`src/rtl/turn_if.sv`:
```
// Signal bundle between the turn sequencer and its surroundings
// (buttons, link frames, projectile engine, status display).
interface turn_if;
  logic       game_start;
  logic       first_player;
  logic       my_player;
  logic       btn_throw;
  logic       in_throw_flag;
  logic [4:0] in_power;
  logic       flight_done;
  logic       hit;
  logic       throw_start;
  logic [4:0] throw_power;
  logic       out_throw_flag;
  logic [4:0] out_power;
  logic       active_player;
  logic       charging;
  logic [7:0] turn;
  logic [3:0] hp1;
  logic [3:0] hp2;
  logic       game_over;
  logic       winner;

  modport master (
    output game_start, first_player, my_player, btn_throw,
           in_throw_flag, in_power, flight_done, hit,
    input  throw_start, throw_power, out_throw_flag, out_power,
           active_player, charging, turn, hp1, hp2, game_over, winner
  );

  modport slave (
    input  game_start, first_player, my_player, btn_throw,
           in_throw_flag, in_power, flight_done, hit,
    output throw_start, throw_power, out_throw_flag, out_power,
           active_player, charging, turn, hp1, hp2, game_over, winner
  );
endinterface

```
`src/rtl/turn_ctrl.sv`:
```
// Game-phase turn sequencer: alternates local and remote turns, launches
// throws, scores landings and stops when either player's HP reaches zero.
module turn_ctrl #(
  parameter int POWER_DIV      = 2_000_000,
  parameter int AIM_TIMEOUT    = 400_000_000,
  parameter int FLIGHT_TIMEOUT = 200_000_000,
  parameter int HP_INIT        = 3
) (
  input logic   clk40MHz,
  input logic   rst,
  turn_if.slave bus
);
  localparam int TMAX = (AIM_TIMEOUT > FLIGHT_TIMEOUT) ? AIM_TIMEOUT : FLIGHT_TIMEOUT;
  localparam int TW   = $clog2(TMAX + 1);
  localparam int PW   = $clog2(POWER_DIV + 1);
  localparam logic [TW-1:0] AIM_LAST    = TW'(AIM_TIMEOUT - 1);
  localparam logic [TW-1:0] FLIGHT_LAST = TW'(FLIGHT_TIMEOUT - 1);
  localparam logic [PW-1:0] STEP_LAST   = PW'(POWER_DIV - 1);
  localparam logic [3:0]    HP_START    = 4'(HP_INIT);

  typedef enum logic [3:0] {
    WAIT_START, TURN_BEGIN, AIM_LOCAL, LAUNCH, WAIT_REMOTE,
    LAUNCH_REMOTE, FLIGHT, SWITCH, GAME_OVER
  } state_t;

  state_t        state_reg, state_next;
  logic [TW-1:0] timer_reg, timer_next;
  logic [PW-1:0] presc_reg, presc_next;
  logic [4:0]    power_reg, power_next;
  logic          armed_reg, armed_next;
  logic          charged_reg, charged_next;
  logic          flag_reg;
  logic [4:0]    flag_power_reg;
  logic          throw_start_reg, throw_start_next;
  logic [4:0]    throw_power_reg, throw_power_next;
  logic          out_flag_reg, out_flag_next;
  logic [4:0]    out_power_reg, out_power_next;
  logic          active_reg, active_next;
  logic          charging_reg, charging_next;
  logic [7:0]    turn_reg, turn_next;
  logic [3:0]    hp1_reg, hp1_next;
  logic [3:0]    hp2_reg, hp2_next;
  logic          game_over_reg, game_over_next;
  logic          winner_reg, winner_next;
  logic [4:0]    launch_power;

  // A zero-power frame is the link connect handshake, so never launch 0.
  assign launch_power = (power_reg == 5'd0) ? 5'd1 : power_reg;

  always_ff @(posedge clk40MHz or posedge rst) begin
    if (rst) begin
      state_reg       <= WAIT_START;
      timer_reg       <= '0;
      presc_reg       <= '0;
      power_reg       <= '0;
      armed_reg       <= 1'b0;
      charged_reg     <= 1'b0;
      flag_reg        <= 1'b0;
      flag_power_reg  <= '0;
      throw_start_reg <= 1'b0;
      throw_power_reg <= '0;
      out_flag_reg    <= 1'b0;
      out_power_reg   <= '0;
      active_reg      <= 1'b0;
      charging_reg    <= 1'b0;
      turn_reg        <= '0;
      hp1_reg         <= HP_START;
      hp2_reg         <= HP_START;
      game_over_reg   <= 1'b0;
      winner_reg      <= 1'b0;
    end else begin
      state_reg       <= state_next;
      timer_reg       <= timer_next;
      presc_reg       <= presc_next;
      power_reg       <= power_next;
      armed_reg       <= armed_next;
      charged_reg     <= charged_next;
      flag_reg        <= bus.in_throw_flag;
      flag_power_reg  <= bus.in_power;
      throw_start_reg <= throw_start_next;
      throw_power_reg <= throw_power_next;
      out_flag_reg    <= out_flag_next;
      out_power_reg   <= out_power_next;
      active_reg      <= active_next;
      charging_reg    <= charging_next;
      turn_reg        <= turn_next;
      hp1_reg         <= hp1_next;
      hp2_reg         <= hp2_next;
      game_over_reg   <= game_over_next;
      winner_reg      <= winner_next;
    end
  end

  always_comb begin
    state_next       = state_reg;
    timer_next       = timer_reg;
    presc_next       = presc_reg;
    power_next       = power_reg;
    armed_next       = armed_reg;
    charged_next     = charged_reg;
    throw_power_next = throw_power_reg;
    active_next      = active_reg;
    charging_next    = 1'b0;
    turn_next        = turn_reg;
    hp1_next         = hp1_reg;
    hp2_next         = hp2_reg;
    winner_next      = winner_reg;

    case (state_reg)
      WAIT_START: begin
        if (bus.game_start) begin
          active_next = bus.first_player;
          state_next  = TURN_BEGIN;
        end
      end
      TURN_BEGIN: begin
        timer_next   = '0;
        presc_next   = '0;
        power_next   = '0;
        armed_next   = 1'b0;
        charged_next = 1'b0;
        state_next   = (active_reg == bus.my_player) ? AIM_LOCAL : WAIT_REMOTE;
      end
      AIM_LOCAL: begin
        timer_next = timer_reg + TW'(1);
        // A press held over from the previous turn must be released first.
        if (!bus.btn_throw) armed_next = 1'b1;
        if (timer_reg == AIM_LAST) begin
          state_next = LAUNCH;
        end else if (armed_reg && bus.btn_throw) begin
          charged_next  = 1'b1;
          charging_next = 1'b1;
          if (presc_reg == STEP_LAST) begin
            presc_next = '0;
            if (power_reg != 5'd31) power_next = power_reg + 5'd1;
          end else begin
            presc_next = presc_reg + PW'(1);
          end
        end else if (armed_reg && charged_reg && !bus.btn_throw) begin
          state_next = LAUNCH;
        end
        if (state_next == LAUNCH) throw_power_next = launch_power;
      end
      LAUNCH: begin
        timer_next = '0;
        state_next = FLIGHT;
      end
      WAIT_REMOTE: begin
        if (flag_reg && (flag_power_reg != 5'd0)) begin
          throw_power_next = flag_power_reg;
          state_next       = LAUNCH_REMOTE;
        end
      end
      LAUNCH_REMOTE: begin
        timer_next = '0;
        state_next = FLIGHT;
      end
      FLIGHT: begin
        timer_next = timer_reg + TW'(1);
        // A landing reported on the timeout cycle still counts.
        if (bus.flight_done) begin
          if (bus.hit) begin
            if (active_reg) begin
              if (hp1_reg != 4'd0) hp1_next = hp1_reg - 4'd1;
            end else begin
              if (hp2_reg != 4'd0) hp2_next = hp2_reg - 4'd1;
            end
          end
          state_next = SWITCH;
        end else if (timer_reg == FLIGHT_LAST) begin
          state_next = SWITCH;
        end
      end
      SWITCH: begin
        if ((hp1_reg == 4'd0) || (hp2_reg == 4'd0)) begin
          winner_next = active_reg;
          state_next  = GAME_OVER;
        end else begin
          turn_next   = turn_reg + 8'd1;
          active_next = ~active_reg;
          state_next  = TURN_BEGIN;
        end
      end
      GAME_OVER: state_next = GAME_OVER;
      default:   state_next = WAIT_START;
    endcase

    throw_start_next = (state_next == LAUNCH) || (state_next == LAUNCH_REMOTE);
    out_flag_next    = (state_next == LAUNCH);
    out_power_next   = (state_next == LAUNCH) ? launch_power : 5'd0;
    game_over_next   = (state_next == GAME_OVER);
  end

  assign bus.throw_start    = throw_start_reg;
  assign bus.throw_power    = throw_power_reg;
  assign bus.out_throw_flag = out_flag_reg;
  assign bus.out_power      = out_power_reg;
  assign bus.active_player  = active_reg;
  assign bus.charging       = charging_reg;
  assign bus.turn           = turn_reg;
  assign bus.hp1            = hp1_reg;
  assign bus.hp2            = hp2_reg;
  assign bus.game_over      = game_over_reg;
  assign bus.winner         = winner_reg;
endmodule
```
`src/flat_wrapper.sv`:
```
// flat-port wrapper written by rule: the top's interface ports become plain ports
module turn_ctrl_flat 
#(
  parameter int POWER_DIV      = 2_000_000,
  parameter int AIM_TIMEOUT    = 400_000_000,
  parameter int FLIGHT_TIMEOUT = 200_000_000,
  parameter int HP_INIT        = 3
)
  (clk40MHz, rst, bus_game_start, bus_first_player, bus_my_player, bus_btn_throw, bus_in_throw_flag, bus_in_power, bus_flight_done, bus_hit, bus_throw_start, bus_throw_power, bus_out_throw_flag, bus_out_power, bus_active_player, bus_charging, bus_turn, bus_hp1, bus_hp2, bus_game_over, bus_winner);
  turn_if bus_i ();
  input logic clk40MHz;
  input logic rst;
  input wire logic [$bits(bus_i.game_start)-1:0] bus_game_start;
  input wire logic [$bits(bus_i.first_player)-1:0] bus_first_player;
  input wire logic [$bits(bus_i.my_player)-1:0] bus_my_player;
  input wire logic [$bits(bus_i.btn_throw)-1:0] bus_btn_throw;
  input wire logic [$bits(bus_i.in_throw_flag)-1:0] bus_in_throw_flag;
  input wire logic [$bits(bus_i.in_power)-1:0] bus_in_power;
  input wire logic [$bits(bus_i.flight_done)-1:0] bus_flight_done;
  input wire logic [$bits(bus_i.hit)-1:0] bus_hit;
  output wire logic [$bits(bus_i.throw_start)-1:0] bus_throw_start;
  output wire logic [$bits(bus_i.throw_power)-1:0] bus_throw_power;
  output wire logic [$bits(bus_i.out_throw_flag)-1:0] bus_out_throw_flag;
  output wire logic [$bits(bus_i.out_power)-1:0] bus_out_power;
  output wire logic [$bits(bus_i.active_player)-1:0] bus_active_player;
  output wire logic [$bits(bus_i.charging)-1:0] bus_charging;
  output wire logic [$bits(bus_i.turn)-1:0] bus_turn;
  output wire logic [$bits(bus_i.hp1)-1:0] bus_hp1;
  output wire logic [$bits(bus_i.hp2)-1:0] bus_hp2;
  output wire logic [$bits(bus_i.game_over)-1:0] bus_game_over;
  output wire logic [$bits(bus_i.winner)-1:0] bus_winner;
  assign bus_i.game_start = bus_game_start;
  assign bus_i.first_player = bus_first_player;
  assign bus_i.my_player = bus_my_player;
  assign bus_i.btn_throw = bus_btn_throw;
  assign bus_i.in_throw_flag = bus_in_throw_flag;
  assign bus_i.in_power = bus_in_power;
  assign bus_i.flight_done = bus_flight_done;
  assign bus_i.hit = bus_hit;
  assign bus_throw_start = bus_i.throw_start;
  assign bus_throw_power = bus_i.throw_power;
  assign bus_out_throw_flag = bus_i.out_throw_flag;
  assign bus_out_power = bus_i.out_power;
  assign bus_active_player = bus_i.active_player;
  assign bus_charging = bus_i.charging;
  assign bus_turn = bus_i.turn;
  assign bus_hp1 = bus_i.hp1;
  assign bus_hp2 = bus_i.hp2;
  assign bus_game_over = bus_i.game_over;
  assign bus_winner = bus_i.winner;
  turn_ctrl #(.POWER_DIV(POWER_DIV), .AIM_TIMEOUT(AIM_TIMEOUT), .FLIGHT_TIMEOUT(FLIGHT_TIMEOUT), .HP_INIT(HP_INIT)) u_core (.clk40MHz(clk40MHz), .rst(rst), .bus(bus_i));
endmodule
```
`config.mk`:
```
export PLATFORM = ihp-sg13g2
export DESIGN_NAME = turn_ctrl_flat
export DESIGN_NICKNAME = d
export VERILOG_FILES = /design/src/rtl/turn_if.sv /design/src/rtl/turn_ctrl.sv /design/src/flat_wrapper.sv
export SDC_FILE = /design/constraint.sdc
export NUM_CORES = 1
export LEC_CHECK = 0
export BUFFER_PORTS_ARGS = -buffer_cell sg13g2_buf_2
export CAP_MARGIN = 20
export CELL_PAD_IN_SITES_DETAIL_PLACEMENT = 1
export CELL_PAD_IN_SITES_GLOBAL_PLACEMENT = 2
export CORE_MARGIN = 25
export CORE_UTILIZATION = 37
export CTS_BUF_LIST = sg13g2_buf_16
export DETAILED_ROUTE_END_ITERATION = 12
export GPL_TIMING_DRIVEN = 1
export HOLD_SLACK_MARGIN = 0.15
export PLACE_DENSITY_LB_ADDON = 0.1
export SLEW_MARGIN = 20
export SYNTH_ARGS = -nofsm -noshare
export SYNTH_HDL_FRONTEND = slang
export SYNTH_SLANG_ARGS = --single-unit
```
`constraint.sdc`:
```
create_clock -name clk40MHz -period 1.9 [get_ports clk40MHz]
set_input_delay 0.095 -clock clk40MHz [delete_from_list [all_inputs] [get_ports clk40MHz]]
set_output_delay 0.095 -clock clk40MHz [all_outputs]
set_load 0.03 [all_outputs]
```
==> flow_summary.yaml, run 1 <==
timing:
  final-hold-violation-count: 0
  worst_pin_slew_ns: 0.319
  drv_fanout: 1
  setup_viol: 0
  grt_setup_unrepaired: "false"
  finalCritPeriodShare: 0.920
  setup_tns_ns: 0
  report.final.slew_viol_count: 0
  relSlewSlack: 0.873
  holdWs_ns: 0.174
  timing.fmax_mhz: 572
  setup_slack_ns: 0.153
  fin_skew_ns: 0.00659
  fin_crit_ns: 1.75
logic_synthesis:
  synthesis.area_um2: 8980
  synth_flop_cell: "dfrbpq_1"
  synth_most_common_cell: "dfrbpq_1"
  synthTopCellsByArea: "dfrbpq_1, nor2_1, nand4_1"
  synth_seq_area_share: 0.535
  yosysTopAreaCell: "dfrbpq_1"
  synthesis.instances: 513
  synth_fp_nets: 527
  yosysUniqueCellTypes: 34
  avgSynthCellArea_um2: 17.5
  ys_top_cells_by_count: "dfrbpq_1, nor2_1, nand2_1"
  synth_warnings: 1
  synth.top_cell.area_share: 0.535
  ys_ff_latch: 98
min_path:
  worstHoldEndpoint: "u_core.bus.hp2[3]"
  hold_class: "in2reg"
  holdPathStages: 4
  holdCritStartpoint: "bus_hit"
drt:
  antenna_left: 0
  vias: 3828
  drt_pass1_iterations: 4
  vias_per_cell: 6.32
  top_layer_used: "Metal4"
  wl_metal2_um: 9700
  drc_errors: 0
  drt-total-wl_um: 17200
  wl_metal4_um: 75
  routed-wl-metal3_um: 7380
  routedWlPerCell_um: 28.3
  drt_iter0_drc: 189
power:
  ir_drop_mv: 6.46
  p_leak_uw: 0.826
  power.density_nw_per_um2: 620
die:
  rows: 40
  start_util: 0.383
  ios: 46
  core-area_um2: 23400
  dieWidth_um: 206
  tapCellCount: 0
  fp.dieH_um: 206
  die_area_um2: 42300
grt:
  grt_pass1_wl_um: 26900
  grt_max_degree: 17
  grt.overflow.total: 0
  antenna_found_initial: 0
  grt_pass1_vias: 4135
  grtUsageTotal: 0.0557
layout:
  stdcell_area_um2: 10300
  largest_reg_flops: 29
  final_core_util: 0.441
  drive_above_1_share: 0.124
  syn2layout_area_growth_pct: 15.1
  final_nets: 608
  antenna_cells: 0
flow_run:
  maxCapViolations: 0
critical_path:
  timing.rr.end: "u_core.presc_reg[18]"
  reg2reg_slack_ns: 0.15
  max_stage_delay_ns: 0.31
  critPathLaunchType: "register"
  endpoint_kind: "register"
  r2r-start: "u_core.timer_reg[18]"
  cp.arrival_ns: 1.85
  critPathRequiredTime_ns: 2.00
  cpMostUsedCell: "a21o_1"
  path_class: "reg2reg"
  worstPathMaxFanout: 7
  r2r_cells: 7
  slowest_stage: "or4_1"
  crit_chain: "and4_1 > nand4_1 > or4_1 > a22oi_1 > buf_1 > a21o_1 > a21o_1"
clock_network:
  htreeDepth: 4
  insertion_delay_ns: 0.22
  cts-root-buf: "buf_16"
  clk_pin_slew_worst_paths_ns: 0.03
  cts_tree: "built"
  numCtsBuffers: 17
  cts.sinks: 98
  post-cts-setup-buffers: 0
  cts_resized: 0
  clockBufferDepth: 2
placed_design:
  place_hpwl_um: 12900
  place_congestion: 0.490
  pre_cts_ws_ns: 0.146
  placed_area_um2: 9310
  numPortBuffers: 45
run_status:
  violations: "max-fanout violations"
  status: "finished, violations left"
[per-stage QoR]
step / total power, uW / std cells
2_1_floorplan: 4140 / 513
3_3_place_gp: 4430 / 564
3_5_place_dp: 4460 / 564
4_1_cts: 6470 / 606
5_1_grt: 6670 / 606
6_report: 6410 / 606
[cell usage in the layout (no fill, tap or decap), types with 4 or more instances in the layout]
| cell | instances |
|---|---|
| xnor2_1 | 18 |
| and2_1 | 16 |
| buf_2 | 46 |
| nor4_2 | 4 |
| nor2_1 | 47 |
| nand2_1 | 44 |
| or2_1 | 6 |
| nand4_1 | 30 |
| or4_1 | 6 |
| nor3_1 | 16 |
| nand3_1 | 25 |
| nor2b_1 | 6 |
| a21oi_1 | 15 |
| inv_1 | 42 |
| a21o_1 | 13 |
| buf_16 | 17 |
| mux2_1 | 10 |
| and3_1 | 6 |
| xor2_1 | 20 |
| dfrbpq_1 | 98 |
| buf_1 | 33 |
| dlygate4sd3_1 | 11 |
| and4_1 | 6 |
| o21ai_1 | 35 |
| nor4_1 | 15 |
| nand2b_1 | 7 |
[cell type report]
cell class | instances | area [um2]
Timing Repair Buffer | 90 | 836
Fill cell | 1560 | 13100
Clock inverter | 14 | 76.2
Multi-Input combinational cell | 358 | 3690
Inverter | 29 | 160
Clock buffer | 17 | 771
Sequential cell | 98 | 4800
[how the worst max path moves through the flow]
stage / start / endpoint / slack, ns / cells past startpoint
5_1_grt: u_core.state_reg[1] / u_core.presc_reg[6] / 0.02 / 8
3_5_place_dp: u_core.timer_reg[18] / u_core.presc_reg[18] / 0.15 / 7
2_1_floorplan: u_core.bus.game_over / u_core.power_reg[1] / 0.50 / 9
6_report: u_core.timer_reg[18] / u_core.presc_reg[18] / 0.15 / 7
3_3_place_gp: u_core.timer_reg[18] / u_core.presc_reg[18] / 0.14 / 7
4_1_cts: u_core.timer_reg[18] / u_core.presc_reg[18] / 0.12 / 7
[metal layers]
layer   vias up  GRT usage
Metal1     2020          -
Metal2     1789      0.142
Metal3       19     0.0865
Metal4        0          0
Metal5        -          0
[worst max-delay path, delay by kind of cell (launching register included)]
kind / cells / cell delay [ns]
AOI/OAI and AO/OA: 3 / 0.45
DFF: 1 / 0.23
buffers and inverters: 1 / 0.23
and+or+nand+nor: 3 / 0.73
[power breakdown]
| part | total (uW) | switching, uW | internal [uW] |
|---|---|---|---|
| combinational | 1070 | 681 | 393 |
| clock | 1970 | 657 | 1310 |
| sequential | 3360 | 184 | 3180 |
| total | 6410 | 1520 | 4880 |
[what timing repair did]
item / in CTS / in global routing
hold buffers: 11 / 0
endpoints found under the hold margin: 11 / 0
endpoints found under the setup margin: 0 / 0
[logic make-up (layout without fill, tap and decap cells)]
group                     Yosys count  after routing  synth area share
buffers and inverters              57            150            0.0542
DFF                                98             98             0.535
and+or+nand+nor                   244            244             0.256
xor gates and xnor gates           38             38            0.0615
AOI/OAI and AO/OA                  66             66            0.0730
muxes                              10             10            0.0202
(Power assumes the default switching activity.)
==> inputs of run 2 (changes only) <==
- BUFFER_PORTS_ARGS: -buffer_cell sg13g2_buf_2 -> -buffer_cell sg13g2_buf_1
- CORE_UTILIZATION: 37 -> 41
- clock period: 1.9 -> 1.8 ns (I/O delays scaled with it)
==> run 2 against run 1 <==
- the flow still finishes with violations (max-fanout violations)
- hold slack improved by 0.11 ns
- critical endpoint is now u_core.presc_reg[15]
- sequential cell count unchanged
- clock skew rose by 0.0092 ns
- register-to-register slack got worse by 0.03 ns
- combinational power hardly changed
- via count up 1.3%
- clock-buffer cell count unchanged
- die area down 7.4%
==> flow_summary.yaml, run 2 (synthesized netlist as in run 1, its figures left out) <==
run_status:
  status: "finished, violations left"
  violations: "max-fanout violations"
timing:
  fin_skew_ns: 0.0157
  setup_viol: 0
  drv_fanout: 1
  finalCritPeriodShare: 0.934
  fin_crit_ns: 1.68
  relSlewSlack: 0.856
  report.final.slew_viol_count: 0
  timing.fmax_mhz: 595
  final-hold-violation-count: 0
  grt_setup_unrepaired: "false"
  worst_pin_slew_ns: 0.360
  holdWs_ns: 0.283
  setup_tns_ns: 0
clock_network:
  insertion_delay_ns: 0.23
  cts_tree: "built"
  numCtsBuffers: 17
  cts-root-buf: "buf_16"
  clockBufferDepth: 2
  clk_pin_slew_worst_paths_ns: 0.03
  cts.sinks: 98
  htreeDepth: 4
  post-cts-setup-buffers: 0
critical_path:
  slowest_stage: "or4_1"
  critPathRequiredTime_ns: 1.90
  path_class: "reg2reg"
  crit_chain: "and4_1 > nand4_1 > or4_1 > a22oi_1 > buf_1 > a21o_1 > a21o_1"
  endpoint_kind: "register"
  cpMostUsedCell: "a21o_1"
  cp.arrival_ns: 1.78
  max_stage_delay_ns: 0.31
  worstPathMaxFanout: 8
  critPathLaunchType: "register"
layout:
  antenna_cells: 0
  layout_common_cells: "dfrbpq_1, buf_1, nor2_1"
  syn2layout_area_growth_pct: 14.8
  fillers: 1396
  instances_no_fill: 612
  final_common_cell: "dfrbpq_1"
  drive_above_1_share: 0.0507
  largest_reg_flops: 29
  final_core_util: 0.487
  final_nets: 614
power:
  p_clk_frac: 0.308
  p_int_uw: 5130
  power.density_nw_per_um2: 650
  p_seq_frac: 0.527
  ir_drop_mv: 5.57
  p_leak_uw: 0.682
  switching_share: 0.235
  p_sw_uw: 1570
  p_comb_frac: 0.164
die:
  rows: 38
  start_util: 0.424
  core-area_um2: 21200
  die_area_um2: 39200
  ios: 46
  dieWidth_um: 198
  fp.dieH_um: 198
  tapCellCount: 0
min_path:
  hold_class: "in2reg"
grt:
  grt_max_degree: 17
  grt.overflow.total: 0
  grtUsageTotal: 0.0597
  grt_pass1_wl_um: 27300
  antenna_found_initial: 0
  grt_pass1_vias: 4177
flow_run:
  maxCapViolations: 0
drt:
  routedWlPerCell_um: 27.2
  drt-total-wl_um: 16600
  drt_iter0_drc: 201
  vias_per_cell: 6.33
  drc_errors: 0
  antenna_left: 0
  vias: 3876
  drt_pass1_iterations: 4
placed_design:
  place_hpwl_um: 12600
  place_congestion: 0.493
  place_inst: 569
  numPortBuffers: 45
[run 2: changes by cell type in the layout (fill, tap and decap cells not counted), sizes merged]
cell	delta
dlygate4sd3	+1
buf	+5
[run 2: path summary, 6_finish.rpt]
path	cells after the start	startpoint	endpoint	slack (ns)
max	7	u_core.timer_reg[18]	u_core.presc_reg[15]	0.12
min	5	bus_my_player	u_core.state_reg[1]	0.28
max reg2reg	7	u_core.timer_reg[18]	u_core.presc_reg[15]	0.12
min reg2reg	2	u_core.bus.winner	u_core.bus.winner	0.29
max in group asynchronous	5	rst	u_core.timer_reg[19]	0.72
min in group asynchronous	3	rst	u_core.bus.turn[5]	0.49
[run 2: critical path: cells and delay by family, from the launching register on]
| kind | cells | cell delay, ns |
|---|---|---|
| and+or+nand+nor | 3 | 0.72 |
| AOI/OAI and AO/OA | 3 | 0.39 |
| buffers and inverters | 1 | 0.23 |
| DFF | 1 | 0.23 |
[run 2: routing by layer]
metal	wire [um]	part of all wire	track usage	vias to the layer above
Metal3	6940	0.42	0.0909	35
Metal5	0	0	0	-
Metal4	178	0.011	0	0
Metal2	9510	0.57	0.155	1806
Metal1	-	-	-	2035
[run 2: area by class of cell]
class | count | area [um2] | area share
clock buffers | 17 | 771 | 0.0748
clock inverters | 14 | 76.2 | 0.00739
inverters | 29 | 160 | 0.0155
multi-input cells | 358 | 3690 | 0.358
flip-flops and latches | 98 | 4800 | 0.466
repair buffers | 96 | 809 | 0.0785
[run 2: power groups by stage]
stage	Clock [uW]	Sequential, uW	Combinational (uW)
floorplan	0	3620	752
global placement	0	3550	1100
global route	2200	3570	1240
detailed placement	0	3560	1110
finish	2070	3530	1100
CTS	2100	3540	1130
[run 2: repair_timing]
item	4_1_cts	5_1_grt
hold buffers	12	0
resized for setup	0	0
endpoints found under the hold margin	13	0
[run 2: metrics by stage]
step | setup slack (ns) | area (um2) | total power (uW)
floorplan | 0.404 | 8980 | 4370
global placement | 0.151 | 9260 | 4640
detailed placement | 0.130 | 9260 | 4670
CTS | 0.126 | 10300 | 6770
global route | 0.00362 | 10300 | 7000
finish | 0.118 | 10300 | 6700
==> inputs of run 3 (changes only) <==
- clock period: 1.8 -> 1.6 ns (I/O delays scaled with it)
==> run 3 against run 2 <==
- the run still ends with max-fanout violations unresolved
- sequential power increased by 12%
- register-to-register slack lost 0.02 ns
- combinational power grew 20%
- setup slack got worse by 0.025 ns
- global-route usage up 0.13 points
- first-iteration DRC count up 3.0%
==> flow_summary.yaml, run 3 (synthesized netlist as in run 1, its figures left out) <==
die:
  dieWidth_um: 198
  fp.dieH_um: 198
  ios: 46
  start_util: 0.424
  core-area_um2: 21200
  die_area_um2: 39200
  rows: 38
  tapCellCount: 0
grt:
  grt_pass1_wl_um: 27800
  grt.overflow.total: 0
  grt_max_degree: 17
  grtUsageTotal: 0.0609
  antenna_found_initial: 0
  grt_pass1_vias: 4349
drt:
  antenna_left: 0
  drt-total-wl_um: 17300
  routedWlPerCell_um: 27.1
  drt_pass1_iterations: 4
  vias: 3979
  vias_per_cell: 6.23
  drc_errors: 0
  drt_iter0_drc: 207
flow_run:
  maxCapViolations: 0
power:
  switching_share: 0.237
  ir_drop_mv: 25.3
  p_seq_frac: 0.520
  p_clk_frac: 0.307
  p_comb_frac: 0.173
  p_int_uw: 5810
  p_leak_uw: 0.662
  p_sw_uw: 1800
  power.density_nw_per_um2: 722
layout:
  layout_common_cells: "buf_1, dfrbpq_1, nor2_1"
  drive_above_1_share: 0.0642
  antenna_cells: 0
  largest_reg_flops: 29
  syn2layout_area_growth_pct: 17.4
  final_core_util: 0.498
  fillers: 1410
  stdcell_area_um2: 10500
  final_common_cell: "buf_1"
  final_nets: 641
critical_path:
  r2r_cells: 7
  cp.arrival_ns: 1.61
  cpMostUsedCell: "or4_1"
  endpoint_kind: "register"
  critPathLaunchType: "register"
  max_stage_delay_ns: 0.26
  crit_chain: "or4_1 > or4_1 > or4_1 > a22oi_1 > buf_2 > a21o_1 > a21o_1"
  worstPathMaxFanout: 7
  slowest_stage: "or4_1"
  critPathRequiredTime_ns: 1.70
  path_class: "reg2reg"
placed_design:
  placed_area_um2: 9420
  numPortBuffers: 45
  place_hpwl_um: 13200
  place_congestion: 0.497
clock_network:
  cts-root-buf: "buf_16"
  insertion_delay_ns: 0.22
  cts_tree: "built"
  cts.sinks: 98
  numCtsBuffers: 17
  clockBufferDepth: 2
  clk_pin_slew_worst_paths_ns: 0.03
  htreeDepth: 4
timing:
  fin_skew_ns: 0.00508
  worst_pin_slew_ns: 0.344
  drv_fanout: 1
  relSlewSlack: 0.863
  setup_viol: 0
  report.final.slew_viol_count: 0
  fin_crit_ns: 1.51
  setup_tns_ns: 0
  finalCritPeriodShare: 0.942
  timing.fmax_mhz: 664
  final-hold-violation-count: 0
min_path:
  holdPathStages: 5
  hold_class: "in2reg"
run_status:
  violations: "max-fanout violations"
  status: "finished, violations left"
## run 3: changes by cell type in the layout (fill, tap and decap cells not counted), sizes merged
cell  before  now
buf      101  128
## run 3: metal layers
metal   routed length, um  vias up  part of all wire  GRT usage
Metal5                  0        -                 0          0
Metal4                105        0            0.0061          0
Metal3               6950       22              0.40     0.0899
Metal2              10300     1862              0.59      0.162
Metal1                  -     2095                 -          -
## run 3: stage by stage
stage	instances	power [uW]	setup slack, ns	hold WS [ns]
2_1_floorplan	513	4920	0.204	0.112
3_3_place_gp	589	5260	0.0966	0.167
3_5_place_dp	589	5300	0.0593	0.165
4_1_cts	632	7680	0.0414	0.246
5_1_grt	639	7950	-0.00474	0.262
6_report	639	7610	0.0931	0.259
## run 3: worst paths after layout
path	startpoint	to	slack, ns
max reg2reg	u_core.timer_reg[13]	u_core.presc_reg[18]	0.09
min	bus_my_player	u_core.state_reg[2]	0.26
max	u_core.timer_reg[13]	u_core.presc_reg[18]	0.09
min in group asynchronous	rst	u_core.bus.turn[6]	0.49
min reg2reg	u_core.bus.winner	u_core.bus.winner	0.28
max in group asynchronous	rst	u_core.presc_reg[7]	0.53
## run 3: power by group through the flow
stage	combinational [uW]	sequential, uW	clock [uW]
2_1_floorplan	845	4070	0
3_3_place_gp	1290	3970	0
3_5_place_dp	1320	3980	0
4_1_cts	1350	3960	2380
5_1_grt	1480	3990	2480
6_report	1320	3960	2330
## run 3: critical path: cells and delay by family, from the launching register on
family / cells / cell delay, ns
AOI/OAI and AO/OA: 3 / 0.34
buffers and inverters: 1 / 0.17
DFF: 1 / 0.19
and+or+nand+nor: 3 / 0.70
## run 3: area by class of cell
class                           instances  area, um2  area share
Clock buffer                           17        771      0.0732
Inverter                               29        160      0.0152
Clock inverter                         14       76.2     0.00723
Timing Repair Buffer                  123       1040      0.0985
Sequential cell                        98       4800       0.456
Multi-Input combinational cell        358       3690       0.350
## run 3: what timing repair did
action | CTS | global route
endpoints found under the setup margin | 0 | 20
setup buffers | 0 | 7
gates resized for setup | 0 | 5
hold buffers | 12 | 0
hold endpoints to repair | 13 | 0
